--- src/rtl/pipeline_mem_arbiter_if.sv ---
// Bundles the pipeline-side request/hit signals and the shared memory port of the arbiter.
// "slave" is the arbiter's view; "master" is the surrounding pipeline + memory.
interface pipeline_mem_arbiter_if;
  logic        iREN;
  logic [31:0] iaddr;
  logic [31:0] iload;
  logic        iHit;
  logic        dREN;
  logic        dWEN;
  logic [31:0] daddr;
  logic [31:0] dstore;
  logic [31:0] dload;
  logic        dHit;
  logic        halt;
  logic        mem_ren;
  logic        mem_wen;
  logic [31:0] mem_addr;
  logic [31:0] mem_store;
  logic [31:0] mem_load;
  logic        mem_ready;
  logic        busy;
  logic        timeout_err;
  logic [1:0]  arbState;

  // Handshake: iREN / dREN / dWEN are levels held until the matching 1-cycle
  // iHit / dHit; mem_ren / mem_wen stay high until mem_ready (or a timeout).
  modport slave (
    input  iREN, iaddr, dREN, dWEN, daddr, dstore, halt, mem_load, mem_ready,
    output iload, iHit, dload, dHit, mem_ren, mem_wen, mem_addr, mem_store,
    output busy, timeout_err, arbState
  );

  modport master (
    output iREN, iaddr, dREN, dWEN, daddr, dstore, halt, mem_load, mem_ready,
    input  iload, iHit, dload, dHit, mem_ren, mem_wen, mem_addr, mem_store,
    input  busy, timeout_err, arbState
  );
endinterface

--- src/rtl/pipeline_mem_arbiter.sv ---
// Shares one memory port between instruction fetch and EX/M data accesses, with
// a data-streak limit against fetch starvation and a timeout for hung accesses.
module pipeline_mem_arbiter #(
  parameter int MAX_D_STREAK = 4,
  parameter int TIMEOUT_CYC  = 255,
  parameter int CNT_W        = 8
) (
  input logic                   CLK,
  input logic                   RST,
  pipeline_mem_arbiter_if.slave bus
);

  typedef enum logic [1:0] {
    IDLE   = 2'd0,
    IACC   = 2'd1,
    DACC   = 2'd2,
    HALTED = 2'd3
  } state_t;

  localparam logic [CNT_W-1:0] STREAK_MAX = CNT_W'(MAX_D_STREAK);
  localparam logic [CNT_W-1:0] TO_LAST    = CNT_W'(TIMEOUT_CYC - 1);

  state_t           state;
  state_t           stateNext;
  logic [CNT_W-1:0] streak;
  logic [CNT_W-1:0] toCnt;
  logic [31:0]      addrReg;
  logic [31:0]      storeReg;
  logic [31:0]      iloadReg;
  logic [31:0]      dloadReg;
  logic             renReg;
  logic             wenReg;
  logic             iHitReg;
  logic             dHitReg;
  logic             toErr;
  logic             haltPend;

  logic inAcc;
  logic iReq;
  logic dReq;
  logic grantI;
  logic grantD;
  logic accDone;
  logic accAbort;
  logic accEnd;

  always_comb begin
    inAcc    = (state == IACC) || (state == DACC);
    // A source whose hit is pulsing this cycle is still showing its old request.
    iReq     = bus.iREN & ~iHitReg;
    dReq     = (bus.dREN | bus.dWEN) & ~dHitReg;
    grantD   = (state == IDLE) & ~bus.halt & dReq & ~(iReq & (streak >= STREAK_MAX));
    grantI   = (state == IDLE) & ~bus.halt & iReq & ~grantD;
    accDone  = inAcc & bus.mem_ready;
    accAbort = inAcc & ~bus.mem_ready & (toCnt == TO_LAST);
    accEnd   = accDone | accAbort;

    stateNext = state;
    case (state)
      IDLE: begin
        if (bus.halt)    stateNext = HALTED;
        else if (grantI) stateNext = IACC;
        else if (grantD) stateNext = DACC;
      end
      IACC, DACC: begin
        if (accEnd) stateNext = (haltPend | bus.halt) ? HALTED : IDLE;
      end
      HALTED:  stateNext = HALTED;
      default: stateNext = IDLE;
    endcase
  end

  always_ff @(posedge CLK or posedge RST) begin
    if (RST) state <= IDLE;
    else     state <= stateNext;
  end

  always_ff @(posedge CLK or posedge RST) begin
    if (RST) begin
      streak   <= '0;
      toCnt    <= '0;
      addrReg  <= '0;
      storeReg <= '0;
      iloadReg <= '0;
      dloadReg <= '0;
      renReg   <= 1'b0;
      wenReg   <= 1'b0;
      iHitReg  <= 1'b0;
      dHitReg  <= 1'b0;
      toErr    <= 1'b0;
      haltPend <= 1'b0;
    end else begin
      iHitReg <= 1'b0;
      dHitReg <= 1'b0;

      if (grantI) begin
        renReg  <= 1'b1;
        wenReg  <= 1'b0;
        addrReg <= bus.iaddr;
      end else if (grantD) begin
        // Simultaneous dREN and dWEN is a write.
        renReg   <= ~bus.dWEN;
        wenReg   <= bus.dWEN;
        addrReg  <= bus.daddr;
        storeReg <= bus.dstore;
      end else if (accEnd) begin
        renReg <= 1'b0;
        wenReg <= 1'b0;
      end

      if (accDone) begin
        if (state == IACC) begin
          iHitReg  <= 1'b1;
          iloadReg <= bus.mem_load;
        end else begin
          dHitReg <= 1'b1;
          if (!wenReg) dloadReg <= bus.mem_load;
        end
      end

      if (grantI || grantD)             toCnt <= '0;
      else if (inAcc && !accEnd)        toCnt <= toCnt + CNT_W'(1);

      if (accAbort) toErr <= 1'b1;

      if (accEnd)                haltPend <= 1'b0;
      else if (inAcc && bus.halt) haltPend <= 1'b1;

      // Saturates so a data grant made while the fetch is masked cannot wrap it.
      if (!bus.iREN)                          streak <= '0;
      else if (grantI)                        streak <= '0;
      else if (grantD && streak < STREAK_MAX) streak <= streak + CNT_W'(1);
    end
  end

  assign bus.mem_ren     = renReg;
  assign bus.mem_wen     = wenReg;
  assign bus.mem_addr    = addrReg;
  assign bus.mem_store   = storeReg;
  assign bus.iload       = iloadReg;
  assign bus.dload       = dloadReg;
  assign bus.iHit        = iHitReg;
  assign bus.dHit        = dHitReg;
  assign bus.busy        = inAcc;
  assign bus.timeout_err = toErr;
  assign bus.arbState    = state;

endmodule

--- src/flat_wrapper.sv ---
// flat-port wrapper written by rule: the top's interface ports become plain ports
module pipeline_mem_arbiter_flat 
#(
  parameter int MAX_D_STREAK = 4,
  parameter int TIMEOUT_CYC  = 255,
  parameter int CNT_W        = 8
)
  (CLK, RST, bus_iREN, bus_iaddr, bus_dREN, bus_dWEN, bus_daddr, bus_dstore, bus_halt, bus_mem_load, bus_mem_ready, bus_iload, bus_iHit, bus_dload, bus_dHit, bus_mem_ren, bus_mem_wen, bus_mem_addr, bus_mem_store, bus_busy, bus_timeout_err, bus_arbState);
  pipeline_mem_arbiter_if bus_i ();
  input logic CLK;
  input logic RST;
  input wire logic [$bits(bus_i.iREN)-1:0] bus_iREN;
  input wire logic [$bits(bus_i.iaddr)-1:0] bus_iaddr;
  input wire logic [$bits(bus_i.dREN)-1:0] bus_dREN;
  input wire logic [$bits(bus_i.dWEN)-1:0] bus_dWEN;
  input wire logic [$bits(bus_i.daddr)-1:0] bus_daddr;
  input wire logic [$bits(bus_i.dstore)-1:0] bus_dstore;
  input wire logic [$bits(bus_i.halt)-1:0] bus_halt;
  input wire logic [$bits(bus_i.mem_load)-1:0] bus_mem_load;
  input wire logic [$bits(bus_i.mem_ready)-1:0] bus_mem_ready;
  output wire logic [$bits(bus_i.iload)-1:0] bus_iload;
  output wire logic [$bits(bus_i.iHit)-1:0] bus_iHit;
  output wire logic [$bits(bus_i.dload)-1:0] bus_dload;
  output wire logic [$bits(bus_i.dHit)-1:0] bus_dHit;
  output wire logic [$bits(bus_i.mem_ren)-1:0] bus_mem_ren;
  output wire logic [$bits(bus_i.mem_wen)-1:0] bus_mem_wen;
  output wire logic [$bits(bus_i.mem_addr)-1:0] bus_mem_addr;
  output wire logic [$bits(bus_i.mem_store)-1:0] bus_mem_store;
  output wire logic [$bits(bus_i.busy)-1:0] bus_busy;
  output wire logic [$bits(bus_i.timeout_err)-1:0] bus_timeout_err;
  output wire logic [$bits(bus_i.arbState)-1:0] bus_arbState;
  assign bus_i.iREN = bus_iREN;
  assign bus_i.iaddr = bus_iaddr;
  assign bus_i.dREN = bus_dREN;
  assign bus_i.dWEN = bus_dWEN;
  assign bus_i.daddr = bus_daddr;
  assign bus_i.dstore = bus_dstore;
  assign bus_i.halt = bus_halt;
  assign bus_i.mem_load = bus_mem_load;
  assign bus_i.mem_ready = bus_mem_ready;
  assign bus_iload = bus_i.iload;
  assign bus_iHit = bus_i.iHit;
  assign bus_dload = bus_i.dload;
  assign bus_dHit = bus_i.dHit;
  assign bus_mem_ren = bus_i.mem_ren;
  assign bus_mem_wen = bus_i.mem_wen;
  assign bus_mem_addr = bus_i.mem_addr;
  assign bus_mem_store = bus_i.mem_store;
  assign bus_busy = bus_i.busy;
  assign bus_timeout_err = bus_i.timeout_err;
  assign bus_arbState = bus_i.arbState;
  pipeline_mem_arbiter #(.MAX_D_STREAK(MAX_D_STREAK), .TIMEOUT_CYC(TIMEOUT_CYC), .CNT_W(CNT_W)) u_core (.CLK(CLK), .RST(RST), .bus(bus_i));
endmodule
--- config.mk ---
export PLATFORM = ihp-sg13g2
export DESIGN_NAME = pipeline_mem_arbiter_flat
export DESIGN_NICKNAME = d
export VERILOG_FILES = /design/src/rtl/pipeline_mem_arbiter_if.sv /design/src/rtl/pipeline_mem_arbiter.sv /design/src/flat_wrapper.sv
export SDC_FILE = /design/constraint.sdc
export NUM_CORES = 1
export LEC_CHECK = 0
export ABC_AREA = 1
export BUFFER_PORTS_ARGS = -buffer_cell sg13g2_buf_2
export CAP_MARGIN = 20
export CORE_MARGIN = 30
export CORE_UTILIZATION = 35
export DETAILED_ROUTE_END_ITERATION = 6
export PLACE_DENSITY = 0.61
export SLEW_MARGIN = 25
export SYNTH_ARGS = -nofsm -noshare
export SYNTH_HDL_FRONTEND = slang
export SYNTH_SLANG_ARGS = --single-unit
--- constraint.sdc ---
create_clock -name CLK -period 6.05 [get_ports CLK]
set_input_delay 1.21 -clock CLK [delete_from_list [all_inputs] [get_ports CLK]]
set_output_delay 1.21 -clock CLK [all_outputs]
set_load 0.02 [all_outputs]
==> flow_summary.ini, run 1 <==
[outcome]
outcome = complete, but fails checks
violations = fanout limit

[route]
routed_wirelength_um = 30000
vias = 5274
route.detailed.drc = 0
dr_wl_metal4_um = 208
drt_first_iter_violations = 237
drt-pass1-iter-count = 4
ant_nets = 0
dr_wl_metal3_um = 14500
routedWlPerCell_um = 30.5
avgViaCountPerCell = 5.35
drt-metal2-wl_um = 15300

[timing]
period_share_pct = 40.1
rsz0062_at_grt = false
clock.fmax_mhz = 413
hold-worst-slack_ns = 0.272
period_needed_ns = 2.42
clock_skew_ns = 0.00532
fin_setup_tns_ns = 0
finalHoldViolCount = 0
finalMaxSlewViolations = 0
drv_fanout = 1
setup_violations = 0
worst_pin_slew_ns = 0.307
maxSlewHeadroom_pct = 87.7

[clock_tree]
htreeDepth = 5
cts_tree = done
cts_hold_buf = 0
cts.sinks = 152
postCtsSetupBuffers = 0
cts_root_buffer = buf_8
cts_made_buffers = 49
clk_latency_ns = 0.37
clock_path_buffers = 3
cts.clk_slew.worst_paths_ns = 0.02
cts_resized = 0

[power]
seqPwrFrac_pct = 49.5
p_leak_uw = 1.19
p_clk_share_pct = 27.2
power.density_nw_per_um2 = 266
pwr-share-comb_pct = 23.3
sw_frac_of_total_pct = 25.5
peakVddDrop_mv = 5.84
p_sw_uw = 1070
p_int_uw = 3110
power.total_uw = 4180

[die]
die_h_um = 242
die_w_um = 242
taps = 0
core.rowCount = 48
dieArea_um2 = 58600
start_util_pct = 35.2
ios = 271
coreArea_um2 = 33000

[setup_path]
cp-end-kind = asynchronous set/reset pin
r2r_slack_ns = 4.48
worstPathRequired_ns = 6.25
path_max_fanout = 8
arrival_ns = 2.62
start_kind = primary input
worstSetupPathType = primary input to asynchronous set/reset pin

[run]
drv_cap = 0

[logic_synthesis]
synth_top_area_share_pct = 64.1
yosys_warnings = 1
avgSynthCellArea_um2 = 18.5
yosysSeqAreaShare_pct = 64.1
syn_inst = 627
ys_ff_latch = 152
yosys-top-cells-area = dfrbpq_1 64%, nand2_1 12%, o21ai_1 5.2%, mux2_1 5.0%, nand3_1 3.5%
synth_cell_types = 23
netlist_area_um2 = 11600
synth_nets = 762
yosysTopAreaCell = dfrbpq_1

[global_route]
grt_first_pass_wirelength_um = 43800
grt_max_degree = 17
antenna_found_initial = 0
grt_pass1_vias = 5938
overflow = 0
grtUsageTotal_pct = 6.72

[worst_hold_path]
hold_class = register to register

[finish]
nFillCells = 1941
nets = 1114
drive_gt1_share_pct = 33.5
finalNonFillerCells = 985
multi_input_area_um2 = 3570
n_antenna_cell = 0
synthToLayoutAreaGrowth_pct = 35.5
regArea_um2 = 7450

[place]
hpwl_um = 24500
gp_congestion = 0.589
dp_cells = 928
port_buffers = 270
## path summary, 6_finish.rpt
| path | end | cells past startpoint | from |
|---|---|---|---|
| setup / recovery | u_core.bus.mem_store[26] | 8 | RST |
| hold / removal | u_core.streak[4] | 1 | u_core.streak[4] |
| setup reg to reg | u_core.bus.mem_store[8] | 7 | u_core.bus.arbState[1] |
| hold reg to reg | u_core.streak[4] | 1 | u_core.streak[4] |
| max in group CLK | bus_busy | 2 | u_core.bus.arbState[1] |
| min in group asynchronous | u_core.bus.dload[4] | 2 | RST |
## cells in the final DEF, fill, tap and decap left out, drive strengths merged
cell type and count:
o21ai 66, nand3 45, dfrbpq 152, a21oi 5, nand2 200, buf 380, nand4 2, nand2b 6
nor2 14, nor3 3, xor2 3, xnor2 7, nor2b 11, inv 59, mux2 32
## worst max-delay path: stages
cell and delay [ns]:
buf_2 0.06, inv_1 0.09, buf_1 0.15, buf_1 0.18, buf_1 0.22, buf_1 0.22, buf_1 0.25, buf_1 0.23
## flip-flops by register name, summed over array words and instances, names as in the netlist
register                cells
u_core.bus.dload           32
u_core.bus.iload           32
u_core.bus.mem_addr        32
u_core.bus.mem_store       32
u_core.streak               8
u_core.toCnt                8
u_core.bus.arbState         2
u_core.bus.dHit             1
u_core.bus.iHit             1
u_core.bus.mem_ren          1
u_core.bus.mem_wen          1
u_core.bus.timeout_err      1
u_core.haltPend             1
## routing by layer
layer	vias to the layer above	part of all wire (%)	global-route usage [%]
Metal1	2839	-	-
Metal2	2406	51	15.5
Metal3	29	48	11.7
Metal4	0	0.69	0
Metal5	-	0	0
## power by group through the flow
stage / clock network (uW) / logic (uW) / registers, uW
floorplan: 0 / 310 / 2290
global placement: 0 / 984 / 2080
detailed placement: 0 / 993 / 2080
CTS: 1150 / 996 / 2080
global route: 1200 / 1070 / 2110
finish: 1140 / 973 / 2070
## cells in the mapped netlist
| library cell | n |
|---|---|
| nor3_2 | 1 |
| inv_2 | 2 |
| buf_8 | 1 |
| dfrbpq_1 | 152 |
| xor2_1 | 3 |
| nor3_1 | 2 |
| o21ai_1 | 66 |
| inv_4 | 1 |
| inv_1 | 48 |
| nor2_2 | 3 |
| nand2_1 | 196 |
| buf_2 | 5 |
| mux2_1 | 32 |
| nor2b_1 | 11 |
| xnor2_1 | 7 |
| buf_1 | 14 |
| a21oi_1 | 5 |
| nor2_1 | 11 |
| buf_4 | 10 |
| nand3_1 | 45 |
| nand4_1 | 2 |
| nand2_2 | 4 |
| nand2b_1 | 6 |
## kinds of logic (layout without fill, tap and decap cells)
logic type	Yosys count	in the layout	synth area share (%)
simple gates	281	281	18.9
flops	152	152	64.1
buf+inv	81	439	5.19
compound gates	71	71	5.55
mux	32	32	5.00
xor+xnor	10	10	1.25
## per-stage QoR
step                      util, %  cell area, um^2  setup slack [ns]
after floorplan                 -            11600              2.04
after global placement       43.0            14200              3.25
after detailed placement     43.0            14200              3.22
after CTS                    47.7            15700              3.60
after global routing         47.7            15700              3.50
final                        47.7            15700              3.63
## area by class of cell
class	count	area share, %
repair buffers	331	18.4
clock buffers	49	9.56
clock inverters	8	0.277
flip-flops and latches	152	47.3
inverters	51	1.82
multi-input cells	394	22.7
Note: power is estimated with default switching activity, not from simulation.
==> run 2, diff against run 1 <==
--- a/config.mk
+++ b/config.mk
@@ -5,7 +5,7 @@
 export SDC_FILE = /design/constraint.sdc
 export NUM_CORES = 1
 export LEC_CHECK = 0
-export ABC_AREA = 1
+export ABC_AREA = 0
 export BUFFER_PORTS_ARGS = -buffer_cell sg13g2_buf_2
 export CAP_MARGIN = 20
 export CORE_MARGIN = 30
==> constraint.sdc (replaced) <==
create_clock -name CLK -period 2.48 [get_ports CLK]
set_input_delay 0.496 -clock CLK [delete_from_list [all_inputs] [get_ports CLK]]
set_output_delay 0.496 -clock CLK [all_outputs]
set_load 0.02 [all_outputs]
==> run 2 against run 1 <==
Against the previous run: worst setup slack worse by 2.8 ns; combinational power grew to 2.5 times the previous value; non-clock buffer count is 2 lower; sequential share of layout area grew 1.3 points; synthesized cell count shrank 27%; the run still ends with fanout limit unresolved; highest routed layer unchanged; via count down 9.8%; routed wire length decreased by 1.5%; first-iteration DRC count grew 6.3%; core utilization increased by 0.71 points; clock skew up 0.019 ns; flip-flop and latch count stayed put.
==> flow_summary.ini, run 2 <==
[outcome]
outcome = complete, but fails checks
violations = fanout limit

[setup_path]
r2r_slack_ns = 0.80
slowest_stage = xnor2_1
ff2ff_path_depth = 7
timing.rr.end = u_core.bus.mem_addr[20]
cp-end-kind = primary output
worstSetupPathType = register to primary output
path_buf_inv = 2
path_cells = xnor2_1 > inv_1 > buf_2
path_max_fanout = 7
cp_slowest_stage_delay_ns = 0.30
critPathTopFamily = XOR/XNOR gates
reg2reg_from = u_core.bus.arbState[1]
start_kind = register
arrival_ns = 1.20
worstPathRequired_ns = 1.98

[global_route]
antenna_found_initial = 0
grt_pass1_vias = 5317
grtUsageTotal_pct = 6.83
overflow = 0
grt_first_pass_wirelength_um = 43100
grt_max_degree = 17

[route]
drt_first_iter_violations = 252
dr_wl_metal3_um = 12400
routedWlPerCell_um = 36.1
drt-pass1-iter-count = 4
routed_wirelength_um = 29600
ant_nets = 0
dr_wl_metal4_um = 527
avgViaCountPerCell = 5.80
vias = 4759
drt-metal2-wl_um = 16600
route.detailed.drc = 0

[die]
ios = 271
coreArea_um2 = 31600
die_h_um = 238
die_w_um = 238
taps = 0
dieArea_um2 = 56900
start_util_pct = 35.2
core.rowCount = 47

[logic_synthesis]
synth_nets = 594
yosys-top-cells-area = dfrbpq_1 67%, mux2_1 16%, o21ai_1 3.1%, a22oi_1 3.0%, inv_1 2.0%
synth_top_area_share_pct = 66.8
synthFlopType = dfrbpq_1
syn_inst = 459
yosys_warnings = 1
avgSynthCellArea_um2 = 24.3
netlist_area_um2 = 11100
yosysTopAreaCell = dfrbpq_1
synth_cell_types = 28
yosysSeqAreaShare_pct = 66.8
synthTopCellsByCount = 152 x dfrbpq_1, 98 x mux2_1, 41 x inv_1
ys_ff_latch = 152
synth.most_common_cell = dfrbpq_1

[clock_tree]
cts_made_buffers = 49
cts.clk_slew.worst_paths_ns = 0.02
cts_root_buffer = buf_8
cts_hold_buf = 0
cts_tree = done
htreeDepth = 5
postCtsSetupBuffers = 0
clock_path_buffers = 3
cts_resized = 0
cts.sinks = 152
clk_latency_ns = 0.38

[timing]
fin_setup_tns_ns = 0
maxSlewHeadroom_pct = 84.3
setup_violations = 0
rsz0062_at_grt = false
finalMaxSlewViolations = 0
clock_skew_ns = 0.0240
drv_fanout = 1
period_needed_ns = 1.70
hold-worst-slack_ns = 0.272
clock.fmax_mhz = 588
finalHoldViolCount = 0
period_share_pct = 68.5
worst_pin_slew_ns = 0.394

[run]
drv_cap = 0

[finish]
nets = 949
layout_common_cells = 272 x buf_2, 152 x dfrbpq_1, 98 x mux2_1, 55 x buf_1, 48 x inv_1
drive_gt1_share_pct = 39.9
final_common_cell = buf_2
n_antenna_cell = 0
synthToLayoutAreaGrowth_pct = 37.4

[worst_hold_path]
hp-start = u_core.streak[4]
hold_class = register to register
holdPathEnd = u_core.streak[4]
min_path_cells = 1

[power]
peakVddDrop_mv = 5.56
power.density_nw_per_um2 = 676
p_leak_uw = 1.14

[place]
hpwl_um = 24500
port_buffers = 270
gp_congestion = 0.604
run 2: where the power goes:
group	switching [uW]	internal, uW
combinational	1350	1120
clock	826	1920
sequential	354	4780
total	2530	7820
run 2: through the flow:
stage               total power [uW]  instances  setup WS, ns  utilization [%]  instance area, um^2
finish                         10400        820         0.780             48.4                15300
global route                   10800        820         0.634             48.4                15300
global placement                7620        763         0.581             43.5                13800
floorplan                       6430        459         0.455                -                11100
detailed placement              7670        763         0.477             43.5                13800
CTS                            10400        820         0.758             48.4                15300
run 2: metal layers:
| metal | part of all wire, % | track usage, % | up-vias |
|---|---|---|---|
| Metal5 | 0 | 0 | - |
| Metal4 | 1.8 | 0.128 | 0 |
| Metal3 | 42 | 10.3 | 70 |
| Metal2 | 56 | 17.6 | 2252 |
| Metal1 | - | - | 2437 |
run 2: worst max-delay path by stage:
stage | start | end | depth (start not counted)
floorplan | RST | u_core.bus.arbState[0] | 1
global placement | bus_halt | u_core.bus.mem_addr[26] | 8
global route | u_core.bus.arbState[1] | u_core.bus.mem_addr[19] | 7
detailed placement | bus_halt | u_core.bus.mem_addr[20] | 8
CTS | u_core.bus.arbState[1] | bus_busy | 3
finish | u_core.bus.arbState[1] | bus_busy | 3
run 2: cell type report:
type | count | area, um^2
clock buffer | 49 | 1500
sequential | 152 | 7450
timing repair buffer | 329 | 2900
multi-input combinational | 241 | 3190
fill | 1780 | 16300
clock inverter | 8 | 43.5
inverter | 41 | 225
run 2: cells by family (layout without fill, tap and decap cells):
kind of cell,after synthesis,count (layout),share of synthesized area [%]
mux,98,98,16.0
xor+xnor,9,9,1.17
simple gates,55,55,4.36
flops,152,152,66.8
buf+inv,66,427,4.58
compound gates,79,79,7.11
==> run 3, diff against run 2 <==
--- a/config.mk
+++ b/config.mk
@@ -11,7 +11,7 @@
 export CORE_MARGIN = 30
 export CORE_UTILIZATION = 35
 export DETAILED_ROUTE_END_ITERATION = 6
-export PLACE_DENSITY = 0.61
+export PLACE_DENSITY = 0.64
 export SLEW_MARGIN = 25
 export SYNTH_ARGS = -nofsm -noshare
 export SYNTH_HDL_FRONTEND = slang
==> constraint.sdc (replaced) <==
create_clock -name CLK -period 1.5 [get_ports CLK]
set_input_delay 0.3 -clock CLK [delete_from_list [all_inputs] [get_ports CLK]]
set_output_delay 0.3 -clock CLK [all_outputs]
set_load 0.02 [all_outputs]
==> run 3 against run 2 <==
Against the previous run: the flow still finishes with violations (fanout limit); critical path depth grew 4; routed wire length fell by 0.80%; flip-flop and latch count is the same; sequential share of layout area is 0.75 points lower; critical path type is now register to register; clock-buffer cell count did not move; largest power group unchanged; via count down 2.6%; first-iteration DRC count is 28% lower; core utilization increased by 0.76 points; highest routed layer is now Metal5.
==> flow_summary.ini, run 3 (same netlist as run 2, synthesis figures left out) <==
[route]
ant_nets = 0
routedWlPerCell_um = 35.4
avgViaCountPerCell = 5.60
dr_wl_metal3_um = 12700
drt-metal2-wl_um = 16400
vias = 4635
route.detailed.drc = 0
drt-pass1-iter-count = 4
drt_first_iter_violations = 182
routed_wirelength_um = 29300
top_layer = Metal5
dr_wl_metal4_um = 261

[finish]
post-route-util_pct = 49.2
synthToLayoutAreaGrowth_pct = 39.6
drive_gt1_share_pct = 42.9
regArea_um2 = 7450
nFillCells = 1775
multi_input_area_um2 = 3190
n_antenna_cell = 0
nets = 957
layout_common_cells = 288 x buf_2, 152 x dfrbpq_1, 98 x mux2_1, 48 x inv_1, 41 x buf_8
final_common_cell = buf_2

[outcome]
outcome = complete, but fails checks
violations = fanout limit

[global_route]
overflow = 0
antenna_found_initial = 0
grtUsageTotal_pct = 6.74
grt_pass1_vias = 5171
grt_max_degree = 17
grt_first_pass_wirelength_um = 41600

[timing]
drv_fanout = 1
clock.fmax_mhz = 711
worst_pin_slew_ns = 0.273
setup_slack_ns = 0.0931
fin_setup_tns_ns = 0
maxSlewHeadroom_pct = 89.1
period_needed_ns = 1.41
clock_skew_ns = 0.00632
setup_violations = 0
period_share_pct = 93.8
finalMaxSlewViolations = 0
rsz0062_at_grt = false
finalHoldViolCount = 0

[power]
pwr-share-comb_pct = 24.0
p_int_uw = 13000
sw_frac_of_total_pct = 24.4
peakVddDrop_mv = 8.17
p_leak_uw = 1.13
seqPwrFrac_pct = 49.4
p_clk_share_pct = 26.6
p_sw_uw = 4180
power.density_nw_per_um2 = 1100

[setup_path]
start_kind = register
worstPathRequired_ns = 1.75
arrival_ns = 1.66
path_max_fanout = 8
cp-end-kind = register
worstSetupPathType = register to register

[die]
ios = 271
die_w_um = 238
coreArea_um2 = 31600
taps = 0
die_h_um = 238
core.rowCount = 47
dieArea_um2 = 56900
start_util_pct = 35.2

[clock_tree]
clock_path_buffers = 3
cts.clk_slew.worst_paths_ns = 0.03
postCtsSetupBuffers = 0
cts_made_buffers = 49
cts_hold_buf = 0
clk_latency_ns = 0.37
cts_tree = done
htreeDepth = 5
cts.sinks = 152
cts_root_buffer = buf_8

[place]
hpwl_um = 24000
gp_congestion = 0.590
port_buffers = 270
post-place-ws_ns = -0.118

[worst_hold_path]
hold_class = primary input to register

[run]
drv_cap = 0
==> run 3: changes by cell type in the layout (fill, tap and decap cells not counted), sizes merged <==
cell	previous run	this run
buf	378	386
==> run 3: power groups by stage <==
stage / Clock, uW / Combinational [uW] / Sequential [uW]
after CTS: 4640 / 4180 / 8490
after global placement: 0 / 4130 / 8500
after global routing: 4830 / 4400 / 8620
after detailed placement: 0 / 4170 / 8520
after floorplan: 0 / 1250 / 9360
final: 4570 / 4110 / 8470
==> run 3: path summary, 6_finish.rpt <==
kind | endpoint | cells past startpoint | slack (ns) | from
min in group asynchronous | u_core.streak[0] | 2 | 0.16 | RST
max in group asynchronous | u_core.bus.iload[6] | 4 | 0.82 | RST
max | u_core.bus.mem_store[25] | 7 | 0.09 | u_core.bus.arbState[1]
max reg2reg | u_core.bus.mem_store[25] | 7 | 0.09 | u_core.bus.arbState[1]
min reg2reg | u_core.streak[4] | 1 | 0.27 | u_core.streak[4]
min | u_core.streak[0] | 3 | 0.12 | bus_iREN
==> run 3: through the flow <==
stage | cell area (um^2) | hold slack (ns) | power (uW) | cells
2_1_floorplan | 11100 | 0.254 | 10600 | 459
3_3_place_gp | 14000 | 0.265 | 12600 | 770
3_5_place_dp | 14000 | 0.266 | 12700 | 771
4_1_cts | 15600 | 0.0945 | 17300 | 828
5_1_grt | 15600 | 0.0797 | 17900 | 828
6_report | 15600 | 0.120 | 17200 | 828
==> run 3: layer usage <==
metal | up-vias | GRT usage [%]
Metal5 | - | 0
Metal4 | 4 | 0
Metal3 | 51 | 10.5
Metal2 | 2132 | 17.2
Metal1 | 2448 | -
==> run 3: worst max-delay path, cell delays in order (launching register included) <==
cell and delay, ns:
dfrbpq_1 0.23, or3_1 0.22, or3_1 0.20, a21oi_2 0.11
buf_8 0.11, buf_4 0.09, buf_2 0.14, mux2_1 0.19
==> run 3: layout make-up <==
class | instances | area share [%]
clock buffer | 49 | 9.67
clock inverter | 8 | 0.280
inverter | 41 | 1.47
multi-input combinational | 241 | 20.5
sequential | 152 | 47.9
timing repair buffer | 337 | 20.2
==> run 3: repair_timing <==
item                       4_1_cts  5_1_grt
resized for setup                1        1
gates cloned                     0        0
setup endpoints to repair        5        1
